**src/rtl/ldpc_iter_ctrl.sv**
```systemverilog
// ============================================================================
// Module   : ldpc_iter_ctrl
// Brief    : Iteration sequencer for the 6x3 flooding LDPC decoder datapath.
//            Loads LLRs, times the settle window, samples the syndrome and
//            pulses the VN message latch. Results leave on a valid/ready port.
// Revision : 1.0  initial release
// ============================================================================
`default_nettype none

module ldpc_iter_ctrl #(
    parameter int ITER_W     = 20,
    parameter int SETTLE_CYC = 2
) (
    input  logic              clk,
    input  logic              rst,
    input  logic              start,
    input  logic [ITER_W-1:0] max_num_iter,
    input  logic              abort,
    input  logic              syndrome_ok,
    output logic              load_llr,
    output logic              latch_vn,
    output logic              use_belief,
    output logic              busy,
    output logic              done_valid,
    input  logic              done_ready,
    output logic [1:0]        status,
    output logic [ITER_W-1:0] iterations_num
);

    typedef enum logic [2:0] {
        S_IDLE   = 3'd0,
        S_LOAD   = 3'd1,
        S_SETTLE = 3'd2,
        S_CHECK  = 3'd3,
        S_LATCH  = 3'd4,
        S_DONE   = 3'd5
    } state_t;

    localparam logic [3:0] c_SETTLE_LOAD = 4'(SETTLE_CYC - 1);
    localparam logic [1:0] c_ST_CONV     = 2'b01;
    localparam logic [1:0] c_ST_LIMIT    = 2'b10;
    localparam logic [1:0] c_ST_ABORT    = 2'b11;

    state_t            r_state;
    state_t            w_state_nxt;
    logic [3:0]        r_settle_cnt;
    logic [ITER_W-1:0] r_limit;
    logic [ITER_W-1:0] r_iter;
    logic [1:0]        r_status;
    logic              r_use_belief;
    logic              w_abort_hit;
    logic              w_at_limit;

    // Abort only matters while the datapath is actively iterating.
    assign w_abort_hit = abort && (r_state == S_LOAD || r_state == S_SETTLE ||
                                   r_state == S_CHECK || r_state == S_LATCH);
    assign w_at_limit  = (r_iter == r_limit);

    always_comb begin
        w_state_nxt = r_state;
        case (r_state)
            S_IDLE:   if (start) w_state_nxt = S_LOAD;
            S_LOAD:   w_state_nxt = S_SETTLE;
            S_SETTLE: if (r_settle_cnt == 4'd0) w_state_nxt = S_CHECK;
            S_CHECK:  w_state_nxt = (syndrome_ok || w_at_limit) ? S_DONE : S_LATCH;
            S_LATCH:  w_state_nxt = S_SETTLE;
            S_DONE:   if (done_ready) w_state_nxt = S_IDLE;
            default:  w_state_nxt = S_IDLE;
        endcase
        if (w_abort_hit) w_state_nxt = S_DONE;
    end

    always_ff @(posedge clk) begin
        if (rst) begin
            r_state      <= S_IDLE;
            r_settle_cnt <= 4'd0;
            r_limit      <= '0;
            r_iter       <= '0;
            r_status     <= 2'b00;
            r_use_belief <= 1'b0;
        end else begin
            r_state <= w_state_nxt;
            case (r_state)
                S_IDLE: begin
                    if (start) begin
                        r_limit      <= max_num_iter;
                        r_iter       <= '0;
                        r_use_belief <= 1'b0;
                        r_status     <= 2'b00;
                    end
                end
                S_LOAD: r_settle_cnt <= c_SETTLE_LOAD;
                S_SETTLE: begin
                    if (r_settle_cnt != 4'd0) r_settle_cnt <= r_settle_cnt - 4'd1;
                end
                S_CHECK: begin
                    if (syndrome_ok)     r_status <= c_ST_CONV;
                    else if (w_at_limit) r_status <= c_ST_LIMIT;
                end
                S_LATCH: begin
                    r_iter       <= r_iter + 1'b1;
                    r_use_belief <= 1'b1;
                    r_settle_cnt <= c_SETTLE_LOAD;
                end
                default: ;
            endcase
            // Placed last so an abort overrides the CHECK verdict.
            if (w_abort_hit) r_status <= c_ST_ABORT;
        end
    end

    assign load_llr       = (r_state == S_LOAD);
    assign latch_vn       = (r_state == S_LATCH);
    assign busy           = (r_state != S_IDLE);
    assign done_valid     = (r_state == S_DONE);
    assign use_belief     = r_use_belief;
    assign status         = r_status;
    assign iterations_num = r_iter;

endmodule

`default_nettype wire

```
**config.mk**
```make
export PLATFORM = asap7
export DESIGN_NAME = ldpc_iter_ctrl
export DESIGN_NICKNAME = d
export VERILOG_FILES = /design/src/rtl/ldpc_iter_ctrl.sv
export SDC_FILE = /design/constraint.sdc
export NUM_CORES = 1
export LEC_CHECK = 0
export ABC_AREA = 1
export ABC_CLOCK_PERIOD_IN_PS = 440
export BUFFER_PORTS_ARGS = -buffer_cell BUFx2_ASAP7_75t_R
export CORE_AREA = 0.8 0.8 9.4 9.6
export CORNER = BC
export DETAILED_ROUTE_END_ITERATION = 6
export DIE_AREA = 0 0 10.2 10.4
export GPL_TIMING_DRIVEN = 1
export PLACE_DENSITY = 0.79
export SKIP_LAST_GASP = 1
export SYNTH_ARGS = -nofsm -noshare
export SYNTH_HDL_FRONTEND = slang
export SYNTH_SLANG_ARGS = --single-unit
```
**constraint.sdc**
```tcl
# times in ps, capacitances in fF
create_clock -name clk -period 440 [get_ports clk]
set_input_delay 66 -clock clk [delete_from_list [all_inputs] [get_ports clk]]
set_output_delay 66 -clock clk [all_outputs]
set_load 2 [all_outputs]
```
==> impl_metrics.toml <==
[outcome]
status = "finished clean"

[critical_path]
critical_path.slowest_cell = "DFFHQNx1"
crit_family = "buffers and inverters"
path_depth = 6
path_cells = "AND2x2 -> AND3x1 -> INVx1 -> BUFx3 -> NAND2x1 -> OA211x2"
crit_type = "reg2reg"
crit_path_end_kind = "register"
reg2reg_depth = 6
crit_buf_inv = 2
worst_path_largest_cell_delay_ps = 55
critical_path_required_ps = 473
crit_arrival_ps = 300
start_kind = "register"
critical_path.max_fanout = 21

[die]
die_w_um = 10.2
initial_utilization = 0.544
die-height_um = 10.4
io-pin-count = 53
core_area_um2 = 74.2
dieArea_um2 = 106
rows = 32

[placement]
dp_slack_ps = 177
place_inst = 427
hpwl_um = 537
io_buffers = 52
gp_congestion = 0.529

[synthesis]
yosysWarnings = 1
ys_ff_latch = 50
synth_nets = 346
synth_async_sr_flop_share = 0
netlist_area_um2 = 40.4
synth_ff_type = "DFFHQNx1"
yosysUniqueCellTypes = 28
avgSynthCellArea_um2 = 0.126
yosys.area.top_type = "DFFHQNx1"
synth_area_leaders = "DFFHQNx1 36%, NAND2x1 10%, OA211x2 7.2%, INVx1 5.2%, NOR2x1 4.8%"
netlist_instances = 320
synth-seq-area-share = 0.361
yosysTopAreaCellShare = 0.361

[timing]
fin_crit_sh = 0.608
post-route-min-period_ps = 267
fin_ws_ps = 173
hold_ws_ps = 37.5
rsz0062_at_grt = "no"
slew_violations = 0
finalSetupViolCount = 0
tightestPinTransition_ps = 131
max-slew-margin-rel = 0.591
fin_skew_ps = 4.24
max_freq_mhz = 3740
tns_ps = 0
finalHoldViolCount = 0

[route]
wirelength_um = 689
drtIter0Drc = 33
drc = 0
dr.pass1.iters = 2
viasPerCell = 6.39
postRouteAntennaNets = 0
via_count = 2778
wire_per_inst_um = 1.58

[global_route]
grt_first_pass_wirelength_um = 1130
grt_pass1_vias = 2635
grt_usage = 0.0823
grt_max_degree = 29
overflow = 0

[clock_tree]
clockBufferDepth = 2
htree_levels = 2
path_clk_slew_ps = 33
cts_setup_buffers = 0
cts_buffers = 5
cts_hold_buf = 0
root_buffer = "BUFx2"
clk_latency_ps = 42
clock-sinks = 50
cts.repair.resized = 0
cts_tree = "built"

[cells_and_area]
diodes = 0
nNetsFinal = 396
final_common_cell = "BUFx2"
final_cells = 435
area_delta_synth_final_pct = 14.2
drive_gt1_frac = 0.361
layout_common_cells = "58 x BUFx2, 50 x DFFHQNx1, 48 x INVx1, 48 x NAND2x1, 25 x OA211x2"

[power_and_ir_drop]
power.internal_uw = 417
p_comb_frac = 0.463
power_density_mw_per_mm2 = 14600
p_clk_frac = 0.139
power_frac_seq = 0.398
p_switching_uw = 253
peakVddDrop_v = 0.00354
p_leak_nw = 28.2
swShare = 0.378

[run]
cap_violations = 0

[worst_hold_path]
worstHoldPathType = "reg2reg"
hold_depth = 1
## cells by family after synthesis
logic type,count (synthesis),share of synthesized area
DFF,50,0.361
and+or+nand+nor,114,0.270
buffers and inverters,61,0.0773
AOI/OAI and AO/OA,75,0.212
xor gates and xnor gates,20,0.0794
## synth_stat cells, types with 5 or more instances
cell	instances
DFFHQNx1	50
NAND2x1	48
OA21x2	10
XNOR2x2	11
OA211x2	25
AOI211x1	5
INVx1	48
AOI21x1	11
AO21x1	12
BUFx2	8
XOR2x2	9
NOR3x1	5
NOR2x1	22
OAI21x1	11
AND3x1	18
AND2x2	9
## metal layers
metal,routed length [um],up-vias,GRT usage
M1,-,1140,-
M2,268,1488,0.175
M3,345,118,0.174
M4,49,32,0.0275
M5,25,0,0.0234
M6,0,0,0
M7,0,-,0
## flip-flops by register name (all words and copies together), names as in the netlist
signal / cells
r_settle_cnt: 4
iterations_num: 20
r_state: 3
r_limit: 20
use_belief: 1
status: 2
## worst reg2reg max path, delay by kind of cell, from the launching register on
| kind | cells | stage delay (ps) |
|---|---|---|
| AOI/OAI and AO/OA | 1 | 21 |
| buffers and inverters | 2 | 106 |
| and+or+nand+nor | 3 | 77 |
| DFF | 1 | 55 |
## power by group through the flow
stage	sequential [mW]	clock, mW	combinational, mW
finish	0.267	0.0934	0.311
global route	0.270	0.0979	0.327
CTS	0.267	0.0941	0.311
detailed placement	0.274	0	0.310
global placement	0.274	0	0.307
floorplan	0.268	0	0.283
## path summary, 6_finish.rpt
| kind | slack (ps) | endpoint | from |
|---|---|---|---|
| max | 173 | r_limit[13]$_SDFFE_PP0P_ | r_state[1]$_SDFFE_PP0P_ |
| min | 37 | status[1]$_SDFFE_PP0P_ | status[1]$_SDFFE_PP0P_ |
| max reg2reg | 173 | r_limit[13]$_SDFFE_PP0P_ | r_state[1]$_SDFFE_PP0P_ |
| min reg2reg | 37 | status[1]$_SDFFE_PP0P_ | status[1]$_SDFFE_PP0P_ |
## stage by stage
step	util	instance area (um^2)	total power, mW
6_report	0.621	46.1	0.671
3_5_place_dp	0.611	45.3	0.584
5_1_grt	0.621	46.1	0.695
3_3_place_gp	0.611	45.3	0.581
4_1_cts	0.621	46.1	0.672
2_1_floorplan	-	40.4	0.551
## cell type report
type	instances	area, um^2
inverters	51	2.30
flip-flops and latches	50	14.6
repair buffers	53	3.88
multi-input cells	209	22.7
fillers	422	28.1
clock buffers	8	0.787
well taps	64	1.87
Note: power is estimated with default switching activity, not from simulation.
